## config.mk

```make
export PLATFORM = ihp-sg13g2
export DESIGN_NAME = button_start_ctrl
export DESIGN_NICKNAME = d
export VERILOG_FILES = /design/src/rtl/button_start_ctrl.sv
export SDC_FILE = /design/constraint.sdc
export NUM_CORES = 1
export LEC_CHECK = 0
export ABC_CLOCK_PERIOD_IN_PS = 2400
export BUFFER_PORTS_ARGS = -buffer_cell sg13g2_buf_2
export CAP_MARGIN = 20
export CORE_ASPECT_RATIO = 1.5
export CORE_MARGIN = 30
export CORE_UTILIZATION = 45
export CTS_CLUSTER_SIZE = 5
export DETAILED_ROUTE_END_ITERATION = 7
export HOLD_SLACK_MARGIN = 0.08
export SYNTH_ARGS = -nofsm -noshare
export SYNTH_HDL_FRONTEND = slang
export SYNTH_SLANG_ARGS = --single-unit
```

## constraint.sdc

```tcl
create_clock -name clock_in -period 2.4 [get_ports clock_in]
set_clock_uncertainty 0.2 [all_clocks]
set_input_delay 0.12 -clock clock_in [delete_from_list [all_inputs] [get_ports clock_in]]
set_output_delay 0.12 -clock clock_in [all_outputs]
set_load 0.05 [all_outputs]
```

## src/rtl/button_start_ctrl.sv

```systemverilog
// Pushbutton front end for the IR sequencer: synchronizes and debounces an active-low
// button, issues a start pulse on a short press and toggles loop mode on a long press.
module button_start_ctrl #(
  parameter int DEBOUNCE_CYCLES   = 50000,
  parameter int LONG_PRESS_CYCLES = 1500000
) (
  input  logic       clock_in,
  input  logic       reset_in,
  input  logic       button_in,
  input  logic       busy_in,
  output logic       start_out,
  output logic       loop_forever_out,
  output logic       pressed_out,
  output logic [1:0] state_dbg
);

  localparam int DW = $clog2(DEBOUNCE_CYCLES + 1);
  localparam int HW = $clog2(LONG_PRESS_CYCLES + 1);
  localparam logic [DW-1:0] DEB_LAST = DW'(DEBOUNCE_CYCLES - 1);
  localparam logic [HW-1:0] HOLD_MAX = HW'(LONG_PRESS_CYCLES);

  typedef enum logic [1:0] {
    IDLE      = 2'd0,
    PRESSED   = 2'd1,
    LONG_HELD = 2'd2
  } state_t;

  logic          sync1, sync2;
  logic          raw_pressed;
  logic          deb_diff;
  logic          deb_flip;
  logic [DW-1:0] deb_cnt;

  state_t        state, state_n;
  logic [HW-1:0] hold_cnt, hold_n;
  logic          start_n, loop_n;

  // Synchronizer idles at 1 so a reset looks like a released button.
  always_ff @(posedge clock_in or negedge reset_in) begin
    if (!reset_in) begin
      sync1 <= 1'b1;
      sync2 <= 1'b1;
    end else begin
      sync1 <= button_in;
      sync2 <= sync1;
    end
  end

  assign raw_pressed = ~sync2;
  assign deb_diff    = (raw_pressed != pressed_out);
  assign deb_flip    = deb_diff && (deb_cnt == DEB_LAST);

  always_ff @(posedge clock_in or negedge reset_in) begin
    if (!reset_in) begin
      deb_cnt     <= '0;
      pressed_out <= 1'b0;
    end else if (deb_diff) begin
      if (deb_flip) begin
        pressed_out <= ~pressed_out;
        deb_cnt     <= '0;
      end else begin
        deb_cnt <= deb_cnt + 1'b1;
      end
    end else begin
      deb_cnt <= '0;
    end
  end

  // Start pulse is decided one cycle after the debounced release so busy_in is
  // sampled in the first released cycle; a busy sequencer simply drops the press.
  always_comb begin
    state_n = state;
    hold_n  = hold_cnt;
    start_n = 1'b0;
    loop_n  = loop_forever_out;
    case (state)
      IDLE: begin
        if (deb_flip && !pressed_out) begin
          state_n = PRESSED;
          hold_n  = '0;
        end
      end
      PRESSED: begin
        if (!pressed_out) begin
          state_n = IDLE;
          start_n = !busy_in;
        end else begin
          hold_n = hold_cnt + 1'b1;
          if (hold_n == HOLD_MAX) begin
            state_n = LONG_HELD;
            loop_n  = ~loop_forever_out;
          end
        end
      end
      LONG_HELD: begin
        if (!pressed_out) state_n = IDLE;
      end
      default: state_n = IDLE;
    endcase
  end

  always_ff @(posedge clock_in or negedge reset_in) begin
    if (!reset_in) begin
      state            <= IDLE;
      hold_cnt         <= '0;
      start_out        <= 1'b0;
      loop_forever_out <= 1'b0;
    end else begin
      state            <= state_n;
      hold_cnt         <= hold_n;
      start_out        <= start_n;
      loop_forever_out <= loop_n;
    end
  end

  assign state_dbg = state;

endmodule

```

==> results of run 1 <==
[cell type report]
type / count / area (um2)
multi-input cells: 188 / 1990
clock buffers: 9 / 131
clock inverters: 4 / 21.8
repair buffers: 27 / 249
inverters: 14 / 76.2
flip-flops and latches: 44 / 2160
fillers: 540 / 4720
[logic make-up after synthesis]
family / after synthesis / synth area share (%)
buffers and inverters: 26 / 4.56
xor gates and xnor gates: 18 / 6.02
AOI/OAI and AO/OA: 36 / 8.78
DFF: 44 / 49.7
and+or+nand+nor: 125 / 27.2
muxes: 9 / 3.76
[layout by cell type, fill, tap and decap left out, types with 2 or more instances in the layout]
cell           instances
dfrbpq_1              44
nor2_1                31
inv_1                 18
nand2_1               16
nand3_1               16
buf_1                 14
a21o_1                13
o21ai_1               12
nor3_1                10
xnor2_1                9
and2_1                 9
xor2_1                 9
mux2_1                 9
buf_4                  9
buf_2                  9
nand4_1                8
nor4_1                 7
a21oi_1                7
nand2b_1               6
nand3b_1               4
a22oi_1                4
dlygate4sd3_1          4
and4_1                 3
or2_1                  3
nor4_2                 3
and3_1                 3
or4_1                  2
[metal layers]
layer   share of wire (%)  track usage [%]
Metal3                 37             5.18
Metal4                4.3            0.124
Metal5                  0                0
Metal2                 59             11.6
[where the power goes]
part           total, mW  switching (mW)  internal [mW]
Combinational     0.0248          0.0150        0.00977
Clock              0.307           0.164          0.143
Sequential         0.997         0.00368          0.993
[sequential cells by signal, summed over array words and instances (netlist names)]
name and count:
loop_forever_out 1, deb_cnt 16, sync2 1, state_dbg 2
pressed_out 1, start_out 1, hold_cnt 21, sync1 1
[what timing repair did]
item	CTS	global route
endpoints found under the hold margin	8	0
setup buffers	0	0
hold buffers	4	0
[worst paths after layout]
| check | from | endpoint | slack, ns | cells past startpoint |
|---|---|---|---|---|
| max in group asynchronous | reset_in | hold_cnt[11]$_DFFE_PN0P_ | 1.05 | 5 |
| min | loop_forever_out$_DFFE_PN0P_ | loop_forever_out$_DFFE_PN0P_ | 0.08 | 1 |
| min reg2reg | loop_forever_out$_DFFE_PN0P_ | loop_forever_out$_DFFE_PN0P_ | 0.08 | 1 |
| min in group asynchronous | reset_in | deb_cnt[8]$_DFF_PN0_ | 0.28 | 2 |
| max | hold_cnt[0]$_DFFE_PN0P_ | hold_cnt[19]$_DFFE_PN0P_ | 0.68 | 5 |
| max reg2reg | hold_cnt[0]$_DFFE_PN0P_ | hold_cnt[19]$_DFFE_PN0P_ | 0.68 | 5 |
[critical path, delay by kind of cell, from the launching register on]
family | cells | cell delay [ns]
simple gates | 3 | 0.86
compound gates | 1 | 0.10
mux | 1 | 0.20
flops | 1 | 0.25
==> run_results.csv, run 1 <==
group,metric,value,unit
routing,vias_per_cell,6.55,
sta,timing.final.ws_setup,0.679,ns
power_and_ir_drop,vdd_ir_drop_max,2.76,mV
logic_synthesis,ys_top_cells_by_count,"dfrbpq_1, nor2_1, nand2_1, nand3_1, inv_1",
worst_setup_path,critPathKind,"flip-flop to flip-flop",
worst_setup_path,crit_chain,"nand4_1 > or3_1 > nor4_2 > mux2_1 > a21o_1",
layout,fin_nets,288,
routing,wl,7040,um
worst_setup_path,cp_data_arrival_time,1.65,ns
placed_design,dp.cells,269,
flow_run,maxCapViolCount,0,
routing,drcViolationCount,0,
global_routing,grt_pass1_vias,1888,
clock_network,post_cts_resized,0,
routing,route.metal3.wl,2570,um
floorplan,core_area,0.00934,mm2
logic_synthesis,synthesis.instances,258,
sta,rsz0062_at_grt,"false",
layout,drive_above_1_share,8.04,%
logic_synthesis,yosysTopAreaCell,"dfrbpq_1",
worst_setup_path,worstPathRequired,2.33,ns
placed_design,place.port_buffers,8,
layout,final_core_util,49.5,%
power_and_ir_drop,power.total,1.33,mW
floorplan,n_tap_cell,0,
sta,whs,0.0846,ns
routing,vias,1872,
routing,drt_iter0_drc,117,
global_routing,grt_pass1_wl,11700,um
clock_network,clk_latency,0.23,ns
placed_design,place.gp.congestion,0.463,
routing,drt-pass1-iter-count,4,
floorplan,fp-row-count,31,
sta,setup_tns,0,ns
layout,antennaDiodeCount,0,
global_routing,track_usage,4.04,%
clock_network,cts_buffer_depth,2,
logic_synthesis,synth_area_leaders,"dfrbpq_1, nor2_1, a21o_1",
sta,slew_headroom,85.8,%
sta,fmax,0.581,GHz
global_routing,antenna_found_initial,0,
power_and_ir_drop,power.density,288,mW/mm2
global_routing,grt_max_degree,9,
logic_synthesis,post-synth-top-count-cell,"dfrbpq_1",
logic_synthesis,ys_seq_area_share,49.7,%
placed_design,pre_cts_ws,0.710,ns
hold_path,hp-class,"flip-flop to flip-flop",
sta,setup_violations,0,
logic_synthesis,synth_seq_cells,44,
floorplan,initial_core_util,46.5,%
sta,fin_crit_sh,71.7,%
clock_network,clkTransAtPathRegs,0.05,ns
sta,hold_viol,0,
clock_network,cts_sinks,44,
floorplan,die_area,0.0253,mm2
logic_synthesis,yosysWarnings,1,
sta,finalWorstPathRequiredPeriod,1.72,ns
routing,wl_metal4,304,um
sta,finalMaxSlewViolations,0,
sta,drv_fanout,0,
placed_design,hpwl,5200,um
clock_network,cts_buffers,9,
worst_setup_path,cp-start-kind,"flip-flop",
placed_design,dpl_cell_area,0.00440,mm2
run_status,status,"finished, final reports clean",
clock_network,cts_root_buf,"buf_4",
worst_setup_path,end_kind,"flip-flop",
floorplan,die-height,180,um
logic_synthesis,synth_top_area_share,49.7,%
floorplan,die_w,140,um
floorplan,pin_count,9,
routing,wirelength_metal2,4160,um
global_routing,overflow,0,
routing,detail-route-antenna-nets,0,
worst_setup_path,path_max_fanout,6,
layout,stdcell_count,286,
sta,tightest_slew,0.357,ns
logic_synthesis,synth_nets,262,
layout,area_growth_syn_to_layout,6.44,%
logic_synthesis,syn_area,0.00434,mm2
routing,wl_per_cell,24.6,um
power_and_ir_drop,power_leakage,313,nW
layout,fin_area,0.00462,mm2
logic_synthesis,ys.flop_type,"dfrbpq_1",
logic_synthesis,synth_cell_types,30,
clock_network,htree_levels,3,
worst_setup_path,cpPeakStageDelay,0.34,ns
worst_setup_path,slowest_stage,"nand4_1",
clock_network,cts_tree,"built",
logic_synthesis,avgSynthCellArea,16.8,um2
(Power assumes the default switching activity.)
==> inputs of run 2 (changes only) <==
- ABC_CLOCK_PERIOD_IN_PS: 2400 -> 1600
- clock period: 2.4 -> 1.6 ns (I/O delays scaled with it)
==> run_results.csv, run 2 (synthesized netlist as in run 1, its figures left out) <==
group,metric,value,unit
hold_path,hp-class,"flip-flop to flip-flop",
clock_network,clk_latency,0.23,ns
layout,fin_nets,300,
placed_design,pre_cts_ws,0.104,ns
routing,wl_per_cell,24.4,um
layout,stdcell_count,298,
sta,setup_tns,0,ns
sta,rsz0062_at_grt,"false",
worst_setup_path,worst_r2r_path_depth,6,
worst_setup_path,end_kind,"flip-flop",
hold_path,hp-start,"loop_forever_out$_DFFE_PN0P_",
power_and_ir_drop,power.total,2.00,mW
worst_setup_path,cpPeakStageDelay,0.26,ns
layout,multi_input_comb_area,0.00200,mm2
layout,area_growth_syn_to_layout,8.82,%
floorplan,n_tap_cell,0,
sta,finalWorstPathRequiredPeriod,1.51,ns
hold_path,hold_depth,1,
sta,tightest_slew,0.285,ns
clock_network,htree_levels,3,
floorplan,pin_count,9,
layout,fin_area,0.00472,mm2
global_routing,grt_max_degree,9,
global_routing,grt_pass1_vias,1939,
worst_setup_path,crit_chain,"nand4_1 > or3_1 > buf_1 > or4_1 > a22oi_1 > o21ai_1",
worst_setup_path,timing.rr.end,"hold_cnt[20]$_DFFE_PN0P_",
floorplan,die_area,0.0253,mm2
power_and_ir_drop,p_seq_share,74.8,%
routing,drcViolationCount,0,
worst_setup_path,path_max_fanout,5,
sta,finalMaxSlewViolations,0,
clock_network,clkTransAtPathRegs,0.05,ns
power_and_ir_drop,power_frac_comb,1.9,%
floorplan,fp-row-count,31,
floorplan,die-height,180,um
worst_setup_path,slowest_stage,"nand4_1",
flow_run,maxCapViolCount,0,
worst_setup_path,worstPathRequired,1.52,ns
sta,slew_headroom,88.6,%
layout,final_cell_mix,"dfrbpq_1, nor2_1, buf_1",
placed_design,dp.cells,280,
power_and_ir_drop,net-switching-power,278,uW
worst_setup_path,critPathKind,"flip-flop to flip-flop",
worst_setup_path,cp-start-kind,"flip-flop",
routing,vias_per_cell,6.51,
routing,detail-route-antenna-nets,0,
clock_network,cts_buffers,9,
sta,hold_viol,0,
floorplan,core_area,0.00934,mm2
sta,fmax,0.663,GHz
layout,largest_reg_flops,21,
sta,drv_fanout,0,
routing,drt_iter0_drc,87,
sta,setup_violations,0,
clock_network,cts_tree,"built",
sta,fin_crit_sh,94.3,%
layout,regMostFlops,"hold_cnt",
worst_setup_path,crit-reg2reg-launch,"hold_cnt[7]$_DFFE_PN0P_",
layout,antennaDiodeCount,0,
floorplan,initial_core_util,46.5,%
placed_design,place.gp.congestion,0.463,
global_routing,overflow,0,
sta,whs,0.0794,ns
placed_design,place.port_buffers,8,
worst_setup_path,reg2reg_slack,0.09,ns
sta,timing.final.ws_setup,0.0917,ns
hold_path,hold_path_end,"loop_forever_out$_DFFE_PN0P_",
power_and_ir_drop,clkPwrFrac,23.3,%
power_and_ir_drop,power_leakage,306,nW
worst_setup_path,cp_data_arrival_time,1.43,ns
layout,seq_area,0.00216,mm2
layout,drive_above_1_share,9.06,%
layout,final_common_cell,"dfrbpq_1",
clock_network,cts_root_buf,"buf_4",
power_and_ir_drop,internal_power,1.72,mW
clock_network,cts_buffer_depth,2,
power_and_ir_drop,power.density,423,mW/mm2
power_and_ir_drop,vdd_ir_drop_max,2.65,mV
routing,wl,7260,um
global_routing,track_usage,4.11,%
power_and_ir_drop,p_sw_share,13.9,%
floorplan,die_w,140,um
clock_network,cts_sinks,44,
routing,vias,1940,
routing,drt-pass1-iter-count,4,
placed_design,hpwl,5390,um
placed_design,dpl_cell_area,0.00449,mm2
layout,final_core_util,50.6,%
global_routing,antenna_found_initial,0,
run_status,status,"finished, final reports clean",
layout,fill_cells,544,
global_routing,grt_pass1_wl,11800,um
==> run 2: cell count changes in the layout (fill, tap and decap cells not counted), sizes merged <==
cell,delta
buf,+12
==> run 2: cell type report <==
| class | count | share of cell area (%) |
|---|---|---|
| Clock buffer | 9 | 2.77 |
| Clock inverter | 4 | 0.461 |
| Inverter | 14 | 1.61 |
| Multi-Input combinational cell | 188 | 42.3 |
| Sequential cell | 44 | 45.6 |
| Timing Repair Buffer | 39 | 7.22 |
==> run 2: power groups by stage <==
stage          sequential [mW]  clock, mW  combinational, mW
2_1_floorplan             1.51          0            0.00977
3_3_place_gp              1.51          0             0.0319
3_5_place_dp              1.51          0             0.0328
4_1_cts                   1.49      0.483             0.0386
5_1_grt                   1.49      0.521             0.0420
6_report                  1.50      0.465             0.0376
==> run 2: worst max-delay path by stage <==
stage / start / to / slack (ns) / cells past startpoint
5_1_grt: hold_cnt[3]$_DFFE_PN0P_ / hold_cnt[16]$_DFFE_PN0P_ / 0.002 / 6
6_report: hold_cnt[7]$_DFFE_PN0P_ / hold_cnt[20]$_DFFE_PN0P_ / 0.09 / 6
4_1_cts: hold_cnt[7]$_DFFE_PN0P_ / hold_cnt[18]$_DFFE_PN0P_ / 0.1 / 5
3_5_place_dp: hold_cnt[7]$_DFFE_PN0P_ / hold_cnt[18]$_DFFE_PN0P_ / 0.10 / 5
2_1_floorplan: state_dbg[0]$_DFFE_PN0P_ / hold_cnt[8]$_DFFE_PN0P_ / 0.08 / 7
3_3_place_gp: deb_cnt[0]$_DFF_PN0_ / hold_cnt[0]$_DFFE_PN0P_ / 0.13 / 6
==> run 2: critical path: cells and delay by family (launching register included) <==
family          cells  cell delay [ns]
buf+inv             1             0.13
flops               1             0.23
simple gates        3             0.69
compound gates      2             0.14
==> run 2: timing repair <==
item                                    CTS  global route
setup buffers                             0             1
gates resized for setup                   0             1
endpoints found under the setup margin    0             4
endpoints found under the hold margin    15             0
hold buffers                              4             0
==> run 2: per-layer routing <==
metal | global-route usage, % | routed length [um]
Metal5 | 0 | 11
Metal4 | 0 | 193
Metal3 | 5.43 | 2630
Metal2 | 11.7 | 4420
==> inputs of run 3 (changes only) <==
- ABC_AREA: not set -> 1
- REMOVE_ABC_BUFFERS: not set -> 1
==> run_results.csv, run 3 <==
group,metric,value,unit
layout,drive_above_1_share,21.8,%
layout,area_growth_syn_to_layout,31.0,%
run_status,status,"complete, but fails checks",
layout,final_core_util,61.2,%
power_and_ir_drop,power_frac_comb,2.2,%
worst_setup_path,end_kind,"flip-flop",
clock_network,cts_buffers,9,
logic_synthesis,synthesis.instances,248,
sta,whs,0.117,ns
routing,drcViolationCount,0,
clock_network,cts_buffer_depth,2,
worst_setup_path,worstPathRequired,1.52,ns
logic_synthesis,ys.flop_type,"dfrbpq_1",
worst_setup_path,cp-start-kind,"flip-flop",
hold_path,hp-class,"flip-flop to flip-flop",
floorplan,initial_core_util,46.8,%
logic_synthesis,yosysWarnings,1,
logic_synthesis,synth_area_leaders,"dfrbpq_1, nand2_1, inv_1",
sta,finalWorstPathRequiredPeriod,2.01,ns
clock_network,cts_sinks,44,
power_and_ir_drop,vdd_ir_drop_max,6.13,mV
floorplan,n_tap_cell,0,
power_and_ir_drop,internal_power,1.72,mW
layout,final_cell_mix,"buf_1, dfrbpq_1, inv_1",
floorplan,pin_count,9,
sta,timing.final.ws_setup,-0.410,ns
power_and_ir_drop,power.total,1.99,mW
logic_synthesis,yosysTopAreaCell,"dfrbpq_1",
logic_synthesis,post-synth-top-count-cell,"inv_1",
worst_setup_path,path_max_fanout,3,
layout,seq_area,0.00216,mm2
logic_synthesis,syn_area,0.00384,mm2
sta,fin_crit_sh,126,%
sta,setup_violations,15,
sta,hold_viol,0,
logic_synthesis,ys_seq_area_share,56.2,%
logic_synthesis,avgSynthCellArea,15.5,um2
worst_setup_path,cp_data_arrival_time,1.93,ns
global_routing,overflow,0,
floorplan,fp-row-count,29,
logic_synthesis,synth_seq_cells,44,
layout,fill_cells,439,
worst_setup_path,critPathKind,"flip-flop to flip-flop",
sta,finalMaxSlewViolations,0,
power_and_ir_drop,p_seq_share,74.9,%
floorplan,die_w,135,um
sta,fmax,0.497,GHz
global_routing,grt_max_degree,9,
flow_run,maxCapViolCount,0,
routing,wl,7250,um
routing,drt-pass1-iter-count,4,
placed_design,place.port_buffers,8,
layout,antennaDiodeCount,0,
floorplan,die_area,0.0234,mm2
placed_design,place.gp.congestion,0.476,
clock_network,cts_tree,"built",
routing,vias_per_cell,5.40,
layout,largest_reg_flops,21,
clock_network,clkTransAtPathRegs,0.04,ns
clock_network,clk_latency,0.23,ns
power_and_ir_drop,power_leakage,223,nW
layout,final_common_cell,"buf_1",
routing,vias,2004,
routing,drt_iter0_drc,99,
floorplan,core_area,0.00821,mm2
logic_synthesis,ys_top_cells_by_count,"inv_1, dfrbpq_1, nand2_1",
routing,detail-route-antenna-nets,0,
sta,tightest_slew,0.226,ns
layout,regMostFlops,"hold_cnt",
placed_design,hpwl,5050,um
global_routing,grt_pass1_wl,12100,um
layout,fin_nets,373,
power_and_ir_drop,power.density,396,mW/mm2
sta,drv_fanout,0,
global_routing,antenna_found_initial,0,
global_routing,track_usage,4.54,%
power_and_ir_drop,clkPwrFrac,22.9,%
floorplan,die-height,173,um
clock_network,htree_levels,3,
layout,multi_input_comb_area,0.00152,mm2
run_status,violations,"setup timing",
power_and_ir_drop,p_sw_share,13.6,%
routing,wl_per_cell,19.5,um
sta,slew_headroom,91.0,%
sta,rsz0062_at_grt,"true",
power_and_ir_drop,net-switching-power,271,uW
global_routing,grt_pass1_vias,2038,
sta,setup_tns,-3.55,ns
logic_synthesis,synth_top_area_share,56.2,%
clock_network,cts_root_buf,"buf_4",
logic_synthesis,synth_cell_types,21,
==> run 3: routing by layer <==
metal	up-vias	wire, um	GRT usage (%)
Metal1	1092	-	-
Metal2	866	4240	12.3
Metal3	46	2710	6.35
Metal4	0	296	0.0950
Metal5	-	0	0
==> run 3: worst max-delay path: stages, from the launching register on <==
cell and delay, ns:
dfrbpq_1 0.19, nand2_2 0.06, nor3_2 0.08, nand4_1 0.14, nor3_2 0.13, nand4_1 0.19
nor3_2 0.17, buf_1 0.11, buf_2 0.08, nand2_2 0.05, xor2_1 0.12, nor3_2 0.15
nand3_1 0.13, nand2_1 0.05, nand2_1 0.05
==> run 3: area by class of cell <==
cell class,count,share of cell area [%]
repair buffers,113,18.1
clock buffers,9,2.60
clock inverters,4,0.433
flip-flops and latches,44,43.0
multi-input cells,154,30.3
inverters,47,5.60
==> run 3: what timing repair did <==
| action | CTS | global route |
|---|---|---|
| resized for setup | 27 | 25 |
| pin swaps | 12 | 18 |
| hold endpoints to repair | 6 | 0 |
| setup buffers | 44 | 12 |
| setup endpoints to repair | 13 | 35 |
| hold buffers | 4 | 0 |
==> run 3: path summary, 6_finish.rpt <==
check                                                  start                      endpoint  slack, ns  cells past startpoint
min in group asynchronous                           reset_in       hold_cnt[2]$_DFFE_PN0P_       0.25                      2
worst max-delay path                 hold_cnt[1]$_DFFE_PN0P_  loop_forever_out$_DFFE_PN0P_      -0.41                     14
worst min register to register  loop_forever_out$_DFFE_PN0P_  loop_forever_out$_DFFE_PN0P_       0.12                      2
worst min-delay path            loop_forever_out$_DFFE_PN0P_  loop_forever_out$_DFFE_PN0P_       0.12                      2
worst max register to register       hold_cnt[1]$_DFFE_PN0P_  loop_forever_out$_DFFE_PN0P_      -0.41                     14
max in group asynchronous                           reset_in      hold_cnt[11]$_DFFE_PN0P_       0.52                      4
==> run 3: kinds of logic (layout without fill, tap and decap cells) <==
| logic type | after synthesis | count (layout) | synth area share (%) |
|---|---|---|---|
| AND/OR/NAND/NOR | 114 | 114 | 26.3 |
| AO/OA/AOI/OAI | 35 | 35 | 8.27 |
| XOR/XNOR | 5 | 5 | 1.89 |
| buffers and inverters | 50 | 173 | 7.33 |
| flip-flops | 44 | 44 | 56.2 |
==> run 3: power groups by stage <==
stage / Clock [mW] / Combinational (mW) / Sequential (mW)
detailed placement: 0 / 0.0340 / 1.51
finish: 0.457 / 0.0431 / 1.49
CTS: 0.469 / 0.0419 / 1.49
floorplan: 0 / 0.00711 / 1.51
global route: 0.503 / 0.0488 / 1.49
global placement: 0 / 0.0332 / 1.51
==> run 3: per-stage QoR <==
stage	setup slack (ns)	area [um2]	std cells
2_1_floorplan	-0.428	3820	245
3_3_place_gp	-0.297	4390	322
3_5_place_dp	-0.341	4390	322
4_1_cts	-0.302	4980	377
5_1_grt	-0.586	5030	371
6_report	-0.410	5030	371
